<file path="src/rtl/vga_timing_pkg.sv">
// Shared VGA timing constants and the vertical timing state encoding.
package vga_timing_pkg;
  localparam int V_ACTIVE_DEF = 480;
  localparam int V_FP_DEF     = 10;
  localparam int V_SYNC_DEF   = 2;
  localparam int V_BP_DEF     = 33;
  localparam int H_TOTAL      = 800;

  typedef enum logic [1:0] {
    V_ST_ACTIVE = 2'd0,
    V_ST_FRONT  = 2'd1,
    V_ST_SYNC   = 2'd2,
    V_ST_BACK   = 2'd3
  } vstate_e;
endpackage

</file>
<file path="src/rtl/vga_pulse_edge.sv">
// Level-to-pulse rising-edge detector. The reset value of the history flop is a
// parameter so a level already high when reset is released can be ignored.
module vga_pulse_edge #(
  parameter bit RST_VAL = 1'b1
) (
  input  logic clk,
  input  logic rst_n,
  input  logic lvl,
  output logic pulse
);
  logic lvl_q, lvl_d;

  always_comb lvl_d = lvl;

  always_ff @(posedge clk or negedge rst_n) begin
    if (!rst_n) lvl_q <= RST_VAL;
    else        lvl_q <= lvl_d;
  end

  assign pulse = lvl & ~lvl_q;
endmodule

</file>
<file path="src/rtl/vga_vertical_sync.sv">
// Vertical VGA timing: line counter, porch/sync FSM, vsync, v_active, frame_start.
// Optional completed-frame counter enabled by defining VGA_FRAME_CNT_EN.
module vga_vertical_sync
  import vga_timing_pkg::*;
#(
  parameter int V_ACTIVE  = V_ACTIVE_DEF,
  parameter int V_FP      = V_FP_DEF,
  parameter int V_SYNC    = V_SYNC_DEF,
  parameter int V_BP      = V_BP_DEF,
  parameter bit VSYNC_POL = 1'b0
) (
  input  logic        clk,
  input  logic        rst_n,
  input  logic        line_end,
  output logic [15:0] y_c,
  output logic        vsync,
  output logic        v_active,
  output logic        frame_start,
  output logic [15:0] frame_cnt
);
  localparam int V_TOTAL = V_ACTIVE + V_FP + V_SYNC + V_BP;

  generate
    if (V_TOTAL > 65536) begin : g_width_chk
      $error("vga_vertical_sync: V_TOTAL exceeds 16-bit line counter");
    end
  endgenerate

  localparam logic [15:0] Y_LAST       = 16'(V_TOTAL - 1);
  localparam logic [15:0] Y_FRONT      = 16'(V_ACTIVE);
  localparam logic [15:0] Y_SYNC_START = 16'(V_ACTIVE + V_FP);
  localparam logic [15:0] Y_BACK_START = 16'(V_ACTIVE + V_FP + V_SYNC);

  logic line_evt;

  vga_pulse_edge #(.RST_VAL(1'b1)) u_line_edge (
    .clk   (clk),
    .rst_n (rst_n),
    .lvl   (line_end),
    .pulse (line_evt)
  );

  vstate_e     st_q, st_d;
  logic [15:0] y_q, y_d;
  logic        vsync_q, vsync_d;
  logic        v_active_q, v_active_d;
  logic        fs_q, fs_d;
  logic        wrap;

  always_comb begin
    st_d = st_q;
    y_d  = y_q;
    wrap = 1'b0;
    if (line_evt) begin
      wrap = (y_q == Y_LAST);
      y_d  = wrap ? 16'd0 : y_q + 16'd1;
      case (st_q)
        V_ST_ACTIVE: if (y_d == Y_FRONT)      st_d = V_ST_FRONT;
        V_ST_FRONT:  if (y_d == Y_SYNC_START) st_d = V_ST_SYNC;
        V_ST_SYNC:   if (y_d == Y_BACK_START) st_d = V_ST_BACK;
        V_ST_BACK:   if (wrap)                st_d = V_ST_ACTIVE;
        // Recovery from a corrupted state restarts the frame without a strobe.
        default: begin
          st_d = V_ST_ACTIVE;
          y_d  = 16'd0;
          wrap = 1'b0;
        end
      endcase
    end
    // Outputs are decoded from the next state so they land with the counter.
    vsync_d    = (st_d == V_ST_SYNC) ? VSYNC_POL : ~VSYNC_POL;
    v_active_d = (st_d == V_ST_ACTIVE);
    fs_d       = line_evt & wrap;
  end

  always_ff @(posedge clk or negedge rst_n) begin
    if (!rst_n) begin
      st_q       <= V_ST_ACTIVE;
      y_q        <= 16'd0;
      vsync_q    <= ~VSYNC_POL;
      v_active_q <= 1'b1;
      fs_q       <= 1'b0;
    end else begin
      st_q       <= st_d;
      y_q        <= y_d;
      vsync_q    <= vsync_d;
      v_active_q <= v_active_d;
      fs_q       <= fs_d;
    end
  end

  assign y_c         = y_q;
  assign vsync       = vsync_q;
  assign v_active    = v_active_q;
  assign frame_start = fs_q;

`ifdef VGA_FRAME_CNT_EN
  logic [15:0] frame_cnt_q, frame_cnt_d;

  always_comb frame_cnt_d = frame_cnt_q + {15'd0, fs_d};

  always_ff @(posedge clk or negedge rst_n) begin
    if (!rst_n) frame_cnt_q <= 16'd0;
    else        frame_cnt_q <= frame_cnt_d;
  end

  assign frame_cnt = frame_cnt_q;
`else
  assign frame_cnt = 16'd0;
`endif
endmodule
</file>
<file path="config.mk">
export PLATFORM = asap7
export DESIGN_NAME = vga_vertical_sync
export DESIGN_NICKNAME = d
export VERILOG_FILES = /design/src/rtl/vga_timing_pkg.sv /design/src/rtl/vga_pulse_edge.sv /design/src/rtl/vga_vertical_sync.sv
export SDC_FILE = /design/constraint.sdc
export NUM_CORES = 1
export LEC_CHECK = 0
export ABC_AREA = 1
export ABC_CLOCK_PERIOD_IN_PS = 407
export BUFFER_PORTS_ARGS = -buffer_cell BUFx4_ASAP7_75t_R
export CORE_AREA = 1 1 8.4 8.6
export CORNER = BC
export DETAILED_ROUTE_END_ITERATION = 8
export DIE_AREA = 0 0 9.4 9.6
export PLACE_DENSITY = 0.78
export SLEW_MARGIN = 20
export SYNTH_ARGS = -nofsm -noshare
export SYNTH_HDL_FRONTEND = slang
export SYNTH_HIERARCHICAL = 1
export SYNTH_MINIMUM_KEEP_SIZE = 0
export SYNTH_SLANG_ARGS = --single-unit
</file>
<file path="constraint.sdc">
# times in ps, capacitances in fF
create_clock -name clk -period 407 [get_ports clk]
set_clock_uncertainty 5 [all_clocks]
set_input_delay 20.35 -clock clk [delete_from_list [all_inputs] [get_ports clk]]
set_output_delay 20.35 -clock clk [all_outputs]
set_load 5 [all_outputs]
</file>
Yosys cells after proc, flatten, opt, wreduce, memory -nomap -nowiden. Cells that the tools add are included.

Add/sub/neg operators: 1. Equality and inequality tests: 8. Muxes and demuxes: 9. Bitwise operators: 3. Reductions and logical operators: 2.

Operator list (count): $eq 16x9->1 const B (3); $add 16x1->16 const B (1); $eq 16x10->1 const B (1); $mux 16 (1); $mux 2 (5); $pmux 2 s4 (1); $eq 2x2->1 const B (3); $logic_not 2->1 (2); $and 1x1->1 (2); $eq 2x1->1 const B (1); $mux 1 (2); $not 1->1 (1).

Flip-flop bits (word level): 22. Input bits: 3. Output and inout bits: 35. Word-level logic and storage cells: 29.

Logic depth before layout (Yosys ltp). Gate-level depths: netlist (run 1).

Depth in word-level cells: 8. Gate-level depth with buffers: 14. Depth with buffers taken out: 13.

Hierarchy. Netlist (run 1), hierarchy kept.

By module, submodules not included: vga_vertical_sync (instances 1, cells an instance 248, area each 28.431 µm², sequential area each 7.961 µm²); vga_pulse_edge (instances 1, cells an instance 3, area each 0.569 µm², sequential area each 0.379 µm²).

Worst setup path before layout (run 1). No wires, ideal clock.

Path type: register -> register. Start point: register y_q[0] (netlist: y_c[0]). End point: register vsync_q (netlist: vsync). Setup time: 15.1 ps. Data arrival time: 218.6 ps. Data required time: 386.9 ps. Path slack: 168.3 ps. Cell stages (with the launch flop): 12. Buffers on the path: 0. Clock period less this slack: 238.7 ps. Path through: DFFASRHQNx1 -> NOR2x2 -> NAND2x2 -> NOR2x2 -> NAND2x1 -> XOR2x2 -> NAND2x1 -> NOR2x1 -> NAND2x1 -> OAI21x1 -> OAI21x1 -> NAND2x1.

Cells in the longest elaborated chain, start to end: 8. Elaborated cells between the ends (all ways): 14. Those cells by class: add/sub (1); eq/ne (5); mux (8).

RTL lines: from (decl) (line vga_vertical_sync.sv:44) `logic [15:0] y_q, y_d;`; from (signal assigned) (line vga_vertical_sync.sv:85) `y_q <= y_d;`; $add 16x1->16 or $eq 16x10->1 (tied branches) (line vga_vertical_sync.sv:56, vga_vertical_sync.sv:55); $mux 16 (line vga_vertical_sync.sv:56) `y_d = wrap ? 16'd0 : y_q + 16'd1;`; $eq 16x9->1, on equally long branches (line vga_vertical_sync.sv:60, vga_vertical_sync.sv:58, vga_vertical_sync.sv:59); $mux 2, on equally long branches (line vga_vertical_sync.sv:60, vga_vertical_sync.sv:58, vga_vertical_sync.sv:59); $pmux 2 s4 * (line vga_vertical_sync.sv:57) `case (st_q)`; $mux 2 * (line vga_vertical_sync.sv:54) `if (line_evt) begin`; $eq 2x2->1 * (line vga_vertical_sync.sv:71) `vsync_d = (st_d == V_ST_SYNC) ? VSYNC_POL : ~VSYNC_POL;`; $mux 1 * (line vga_vertical_sync.sv:71); via vsync_d (line vga_vertical_sync.sv:45) `logic vsync_q, vsync_d;`; to (signal assigned) (line vga_vertical_sync.sv:80) `vsync_q <= ~VSYNC_POL;`; to (signal assigned) (line vga_vertical_sync.sv:86) `vsync_q <= vsync_d;`; to (decl) (line vga_vertical_sync.sv:45).

The timed path passes the listed nets; every way through them passes the cells marked *. A chain may end at the register's enable or synchronous reset.

Worst setup path after layout (run 1). Ends and elaborated chain as after synthesis.

==> flow_summary.toml, run 1 <==
[yosys]
synth_cells = 251
syn_avg_cell_area_um2 = 0.116
synth_area_um2 = 29.0
ys_types = 25
ys_seq_area_share_pct = 28.8
ys_warn_count = 33
ys_ff_latch = 22

[route]
drc = 0
avgRoutedWirePerCell_um = 1.41
vias = 1917
drt_iter0_markers = 43
vias_per_cell = 5.56
drtPass1Iterations = 3
routed_wl_um = 485
final_antenna_net_count = 0

[global_route]
grt_remaining_overflow = 0
grt_usage_pct = 7.01
grt_max_degree = 25
grt_pass1_vias = 1818
grt_pass1_wl_um = 801

[setup_path]
worst-r2r-cell-count = 11
end_kind = "register"
r2r_start = "y_c[0]"
cp_max_fo = 7
cp-start-kind = "register"
crit_required_ps = 429
worstPathArrival_ps = 277
r2r_slack_ps = 151
crit_type = "reg2reg"
crit_path_start = "y_c[0]"

[power]
ir_drop_mv = 2.05
power.leakage_nw = 17.1
finalPower_mw = 0.343
powerDensity_nw_per_um2 = 10400

[placed_design]
port_buffers = 21
detailed_place_hpwl_um = 399
routabilityCongestion = 0.502
dpl_worst_slack_ps = 156
post_dp_cell_area_um2 = 32.4

[floorplan]
die_w_um = 9.40
num_rows = 27
floorplan.initialDensity_pct = 54.2
ios = 38
core_um2 = 53.5
die_y_um = 9.60
die-area_um2 = 90.2

[sta]
setup-violations-final = 0
slew_headroom_pct = 72.4
rsz0062_at_grt = "false"
hold_viol = 0
tightest_slew_ps = 88.5
layout_setup_ws_ps = 151
period_needed_ps = 256
fmax_ghz = 3.91
fin_tns_setup_ps = 0
slew_violations = 0
period_share_pct = 62.8

[cts]
cts_setup_buffers = 0
cts_sinks = 22
htreeDepth = 1
cts_root_buffer = "BUFx2"
cts_made_buffers = 3
cts-resized-gates = 0
path_clk_slew_ps = 32
tritoncts = "done"
holdBufCountCts = 4
cts_buffer_depth = 2
insertion_delay_ps = 38

[worst_hold_path]
min-delay-start = "line_end"
hold_depth = 3
holdCritPathClass = "in2reg"

[layout]
insertedDiodeCount = 0
layout.nets = 295
drive_gt1_share_pct = 23.7
design_area_um2 = 33.0
synthToLayoutAreaGrowth_pct = 13.9

[status]
status = "complete, no violations"

[flow_run]
maxCapViolCount = 0
[kinds of logic after synthesis]
kind of cell	after synthesis	synth area share [%]
AND/OR/NAND/NOR	114	39.9
AO/OA/AOI/OAI	40	14.3
XOR/XNOR	7	3.92
flip-flops	22	28.8
buffers and inverters	65	12.7
other	3	0.452
[worst max-delay path, cell delays in order, from the launching register on]
cell	delay, ps
DFFASRHQNx1	61
NOR2x2	27
NAND2x2	24
NOR2x2	20
NAND2x1	17
XOR2x1	26
NAND2x1	10
NOR2x1	9
NAND2x1	10
OAI21x1	11
OAI21x1	10
NAND2x1	10
[layer usage]
metal	routed length, um	vias to the layer above	share of wire, %	track usage [%]
M1	-	779	-	-
M2	187	1022	39	15.7
M3	238	90	49	14.0
M4	38	26	7.8	2.01
M5	20	0	4.1	2.43
M6	0	0	0	0
M7	0	-	0	0
[state kept, by name, indices dropped and copies added, names as in the netlist]
register,count
y_c,16
frame_start,1
st_q,2
vsync,1
v_active,1
u_line_edge/lvl_q,1
[area by class of cell]
cell class / instances / area [um^2]
fillers: 312 / 20.5
multi-input cells: 161 / 16.9
flip-flops and latches: 22 / 8.34
repair buffers: 25 / 2.43
inverters: 41 / 1.87
tie cells: 38 / 1.66
well taps: 54 / 1.57
clock buffers: 3 / 0.219
clock inverters: 1 / 0.0729
[worst paths after layout]
| check | endpoint |
|---|---|
| setup / recovery | vsync |
| hold / removal | u_line_edge/lvl_q |
| setup reg to reg | vsync |
| hold reg to reg | st_q[1] |
| max in group asynchronous | v_active |
| min in group asynchronous | y_c[3] |
[through the flow]
stage                     hold slack, ps  utilization [%]  cells
after floorplan                    -10.4                -    286
after global placement              22.3             60.6    337
after detailed placement            22.3             60.6    337
after CTS                           3.01             61.7    345
after global routing                1.19             61.7    345
final                               2.73             61.7    345
[power breakdown]
part	total, mW	internal [mW]	switching [mW]
clock network	0.0388	0.0115	0.0273
registers	0.110	0.0799	0.0304
logic	0.194	0.0771	0.117
[Yosys cell counts]
cell type / count / area [um^2]
BUFx3: 4 / 0.350
XOR2x1: 1 / 0.175
AND4x1: 1 / 0.102
AO21x1: 17 / 1.49
NOR3x1: 3 / 0.481
OA21x2: 2 / 0.204
DFFASRHQNx1: 22 / 8.34
NAND2x2: 7 / 1.02
XOR2x2: 6 / 0.962
AO32x1: 1 / 0.117
NOR2x2: 10 / 1.46
TIEHIx1: 2 / 0.0875
NAND2x1: 37 / 3.24
NAND3x1: 4 / 0.642
AND4x2: 1 / 0.117
TIELOx1: 1 / 0.0437
INVx2: 5 / 0.292
AND3x1: 1 / 0.0875
AND2x2: 8 / 0.700
BUFx2: 20 / 1.46
AOI21x1: 7 / 0.816
AND2x4: 1 / 0.146
INVx1: 36 / 1.57
NOR2x1: 41 / 3.59
OAI21x1: 13 / 1.52
[placed cells by master (no fill, tap or decap)]
master / n
AND3x1: 1
TIEHIx1: 22
XOR2x2: 6
INVx1: 36
INVx3: 1
AND4x1: 1
AOI21x1: 7
NOR3x1: 3
INVx2: 5
NOR2x1: 41
TIELOx1: 16
OAI21x1: 13
NAND2x1: 37
XOR2x1: 1
NOR2x2: 10
AND2x4: 1
NAND2x2: 7
DFFASRHQNx1: 22
AO21x1: 17
BUFx4: 21
BUFx2: 7
NAND3x1: 4
OA21x2: 2
AND2x2: 8
AO32x1: 1
AND4x2: 1
(Power assumes the default switching activity.)
==> run 2: changes to the inputs <==
- ABC_CLOCK_PERIOD_IN_PS: 407 -> 210
- CORE_AREA: 1 1 8.4 8.6 -> 1 1 8.6 8.8
- DIE_AREA: 0 0 9.4 9.6 -> 0 0 9.6 9.8
- PLACE_DENSITY: 0.78 -> 0.77
- clock period: 407 -> 210 ps (I/O delays scaled with it)
==> flow_summary.toml, run 2 (synthesis results as in run 1) <==
[status]
status = "finished, violations left"
violations = "setup timing"

[floorplan]
core_um2 = 57.2
ios = 38
die_w_um = 9.60
die-area_um2 = 94.1
num_rows = 28
floorplan.initialDensity_pct = 50.7
die_y_um = 9.80

[cts]
cts_root_buffer = "BUFx2"
path_clk_slew_ps = 28
cts_buffer_depth = 2
cts_sinks = 22
tritoncts = "done"
insertion_delay_ps = 36
htreeDepth = 1
cts_made_buffers = 3

[setup_path]
crit_required_ps = 231
crit_type = "reg2reg"
cp-start-kind = "register"
worst-r2r-cell-count = 11
cp_max_fo = 5
worstPathArrival_ps = 257
end_kind = "register"

[placed_design]
port_buffers = 21
post_dp_cell_area_um2 = 37.7
routabilityCongestion = 0.532
detailed_place_hpwl_um = 481

[route]
avgRoutedWirePerCell_um = 1.39
drc = 0
final_antenna_net_count = 0
drt_iter0_markers = 29
drtPass1Iterations = 2
vias = 2178
vias_per_cell = 5.35
routed_wl_um = 566

[layout]
drive_gt1_share_pct = 37.3
design_area_um2 = 38.7
layout.nets = 355
largest_reg_flops = 16
insertedDiodeCount = 0
final_cell_mix = "BUFx3 (56), NOR2x1 (41), INVx1 (36), NAND2x1 (35)"
fin_util_pct = 67.7
layout_commonest_cell = "BUFx3"
synthToLayoutAreaGrowth_pct = 33.5

[sta]
hold_viol = 0
period_share_pct = 113
rsz0062_at_grt = "true"
fmax_ghz = 4.23
tightest_slew_ps = 75.7
slew_violations = 0
layout_setup_ws_ps = -26.3
period_needed_ps = 236
setup-violations-final = 5
slew_headroom_pct = 76.3

[power]
p_sw_share_pct = 44.5
seqPwrFrac_pct = 23.0
p_comb_share_pct = 65.9
powerDensity_nw_per_um2 = 21200
power.leakage_nw = 24.2
internal-power_mw = 0.456
clock_power_share_pct = 11.1
ir_drop_mv = 4.61
p_sw_mw = 0.365

[global_route]
grt_max_degree = 23
grt_pass1_vias = 2099
grt_remaining_overflow = 0
grt_pass1_wl_um = 933
grt_usage_pct = 7.80

[worst_hold_path]
holdCritPathClass = "in2async"

[flow_run]
maxCapViolCount = 0
run 2: cell types whose count changed in the layout (fill, tap and decap cells not counted):
cell	delta
BUFx8	+1
NAND2x2	+2
NAND2x1	-2
INVx3	-1
BUFx2	+1
BUFx6f	+3
BUFx3	+56
run 2: repair_timing:
action	4_1_cts	5_1_grt
endpoints found under the setup margin	4	5
pin swaps	0	5
gates resized for setup	0	2
endpoints found under the hold margin	23	0
hold buffers	5	0
setup buffers	0	1
run 2: area by class of cell:
class                           instances  area [um^2]
Clock buffer                            4        0.394
Fill cell                             325         18.4
Inverter                               41         1.87
Multi-Input combinational cell        161         17.0
Sequential cell                        22         8.34
Tap cell                               56         1.63
Tie cell                               38         1.66
Timing Repair Buffer                   85         7.84
run 2: worst max-delay path: stages (launching register included):
cell         delay (ps)
DFFASRHQNx1          53
NOR2x2               20
NAND2x2              23
NOR2x2               19
NAND2x1              17
XOR2x1               25
NAND2x1              10
NOR2x1                9
NAND2x1              11
OAI21x1              11
OAI21x1              10
NAND2x1              10
run 2: power by group through the flow:
stage / registers (mW) / logic, mW / clock network (mW)
final: 0.189 / 0.541 / 0.0912
after global placement: 0.192 / 0.536 / 0
after global routing: 0.191 / 0.561 / 0.0965
after floorplan: 0.194 / 0.341 / 0
after CTS: 0.189 / 0.543 / 0.0928
after detailed placement: 0.193 / 0.539 / 0
run 2: per-layer routing:
layer / vias to the layer above / global-route usage [%] / wire (um)
M1: 899 / - / -
M2: 1173 / 17.4 / 215
M3: 85 / 16.3 / 291
M4: 21 / 2.01 / 44
M5: 0 / 1.96 / 14
M6: 0 / 0 / 0
M7: - / 0 / 0
run 2: worst paths after layout:
kind                       startpoint                 to  slack (ps)
max                            y_c[0]              vsync         -26
min                             rst_n             y_c[3]           3
max reg2reg                    y_c[0]              vsync         -26
min reg2reg                   st_q[1]            st_q[1]          53
max in group asynchronous       rst_n              vsync         158
min in group clk             line_end  u_line_edge/lvl_q           8
run 2: stage by stage:
| stage | hold WS (ps) | worst slack [ps] | cells | power (mW) | TNS, ps |
|---|---|---|---|---|---|
| after floorplan | -20.3 | -27.7 | 286 | 0.535 | -96.6 |
| after global placement | 12.5 | -22.6 | 397 | 0.728 | -72.9 |
| after detailed placement | 12.5 | -23.5 | 397 | 0.732 | -81.2 |
| after CTS | 2.60 | -26.4 | 406 | 0.825 | -92.1 |
| after global routing | 1.85 | -35.0 | 407 | 0.849 | -143 |
| final | 2.57 | -26.3 | 407 | 0.821 | -101 |
==> run 3: changes to the inputs <==
- CORE_AREA: 1 1 8.6 8.8 -> 1 1 8.5 8.7
- CTS_BUF_LIST: default -> BUFx4_ASAP7_75t_R
- DIE_AREA: 0 0 9.6 9.8 -> 0 0 9.5 9.7
- PLACE_DENSITY: 0.77 -> 0.79
==> flow_summary.toml, run 3 (synthesis results as in run 1) <==
[status]
status = "finished, violations left"
violations = "setup timing"

[placed_design]
dpl.cell_count = 393
post_dp_cell_area_um2 = 37.3
routabilityCongestion = 0.531
dpl_worst_slack_ps = -22.1
detailed_place_hpwl_um = 469
port_buffers = 21

[sta]
rsz0062_at_grt = "true"
hold_viol = 0
setup-violations-final = 4
layout_setup_ws_ps = -22.9
period_share_pct = 111
period_needed_ps = 233
slew_violations = 0
fmax_ghz = 4.29
slew_headroom_pct = 75.9
finalHoldWorstSlack_ps = 0.797
tightest_slew_ps = 77.0

[layout]
layout.nets = 357
insertedDiodeCount = 0
final_cell_mix = "BUFx3 (58), NOR2x1 (40), NAND2x1 (37), INVx1 (35), BUFx4 (24)"
finalNonFillerCells = 409
synthToLayoutAreaGrowth_pct = 33.8
register_area_um2 = 8.34
drive_gt1_share_pct = 37.7
design_area_um2 = 38.8
largest_reg_flops = 16
fillers = 315
multi_input_area_um2 = 16.9
layout_commonest_cell = "BUFx3"

[cts]
tritoncts = "done"
insertion_delay_ps = 40
path_clk_slew_ps = 20
cts_made_buffers = 3
cts_buffer_depth = 2
htreeDepth = 1
cts_sinks = 22
cts_root_buffer = "BUFx4"

[setup_path]
r2r_slack_ps = -23
cp_max_fo = 5
cp-start-kind = "register"
crit_type = "reg2reg"
worstPathArrival_ps = 256
r2r_start = "y_c[1]"
reg2reg_to = "vsync"
crit_required_ps = 233
end_kind = "register"
worst-r2r-cell-count = 13

[route]
drt_iter0_markers = 12
final_antenna_net_count = 0
vias = 2214
vias_per_cell = 5.41
avgRoutedWirePerCell_um = 1.39
drc = 0
drtPass1Iterations = 2
routed_wl_um = 568

[global_route]
grt_max_degree = 23
grt_usage_pct = 8.00
grt_remaining_overflow = 0
grt_pass1_wl_um = 961
grt_pass1_vias = 2163

[floorplan]
die-area_um2 = 92.2
floorplan.initialDensity_pct = 51.5
core_um2 = 56.3
num_rows = 28
die_y_um = 9.70
die_w_um = 9.50
ios = 38

[worst_hold_path]
holdCritPathClass = "in2async"

[power]
powerDensity_nw_per_um2 = 21100
ir_drop_mv = 4.68
power.leakage_nw = 24.4
finalPower_mw = 0.820

[flow_run]
maxCapViolCount = 0
[run 3: worst max path at each step]
stage | cells after the start | startpoint | endpoint | slack [ps]
finish | 13 | y_c[1] | vsync | -23
global route | 12 | y_c[0] | vsync | -33
CTS | 11 | y_c[1] | vsync | -24
detailed placement | 12 | y_c[10] | vsync | -22
global placement | 12 | y_c[10] | vsync | -20
floorplan | 11 | y_c[0] | vsync | -28
[run 3: repair_timing]
action / in CTS / in global routing
hold buffers: 5 / 0
cloned: 0 / 0
endpoints found under the hold margin: 23 / 0
setup buffers: 5 / 2
endpoints found under the setup margin: 4 / 5
resized for setup: 0 / 2
pin swaps: 4 / 8
[run 3: worst max-delay path: stages (launching register included)]
cell	delay [ps]
DFFASRHQNx1	50
NOR2x2	19
NAND2x2	21
NOR2x2	15
BUFx3	16
AOI21x1	11
NOR2x2	15
INVx2	7
NAND2x1	7
NOR2x1	8
NAND2x1	10
OAI21x1	11
OAI21x1	10
NAND2x1	9
[run 3: layout make-up]
class                           count  area share, %
Clock buffer                        3          0.789
Clock inverter                      1          0.150
Inverter                           41           4.85
Multi-Input combinational cell    161           43.6
Sequential cell                    22           21.5
Tap cell                           56           4.21
Tie cell                           38           4.28
Timing Repair Buffer               87           20.7
[run 3: where the power goes]
group	internal, mW	leakage [nW]	switching [mW]
Clock	0.0361	0.261	0.0528
Sequential	0.155	2.42	0.0340
Combinational	0.259	21.8	0.283
[run 3: metal layers]
| metal | wire (um) | share of wire, % | global-route usage [%] |
|---|---|---|---|
| M3 | 297 | 52 | 16.7 |
| M5 | 20 | 3.5 | 2.43 |
| M2 | 188 | 33 | 17.6 |
| M7 | 0 | 0 | 0 |
| M6 | 0 | 0 | 0 |
| M4 | 61 | 11 | 1.94 |
[run 3: per-stage QoR]
stage,setup TNS (ps),utilization (%)
CTS,-83.4,68.5
finish,-81.7,68.9
detailed placement,-79.6,66.3
floorplan,-96.6,-
global route,-117,68.9
global placement,-68.4,66.3
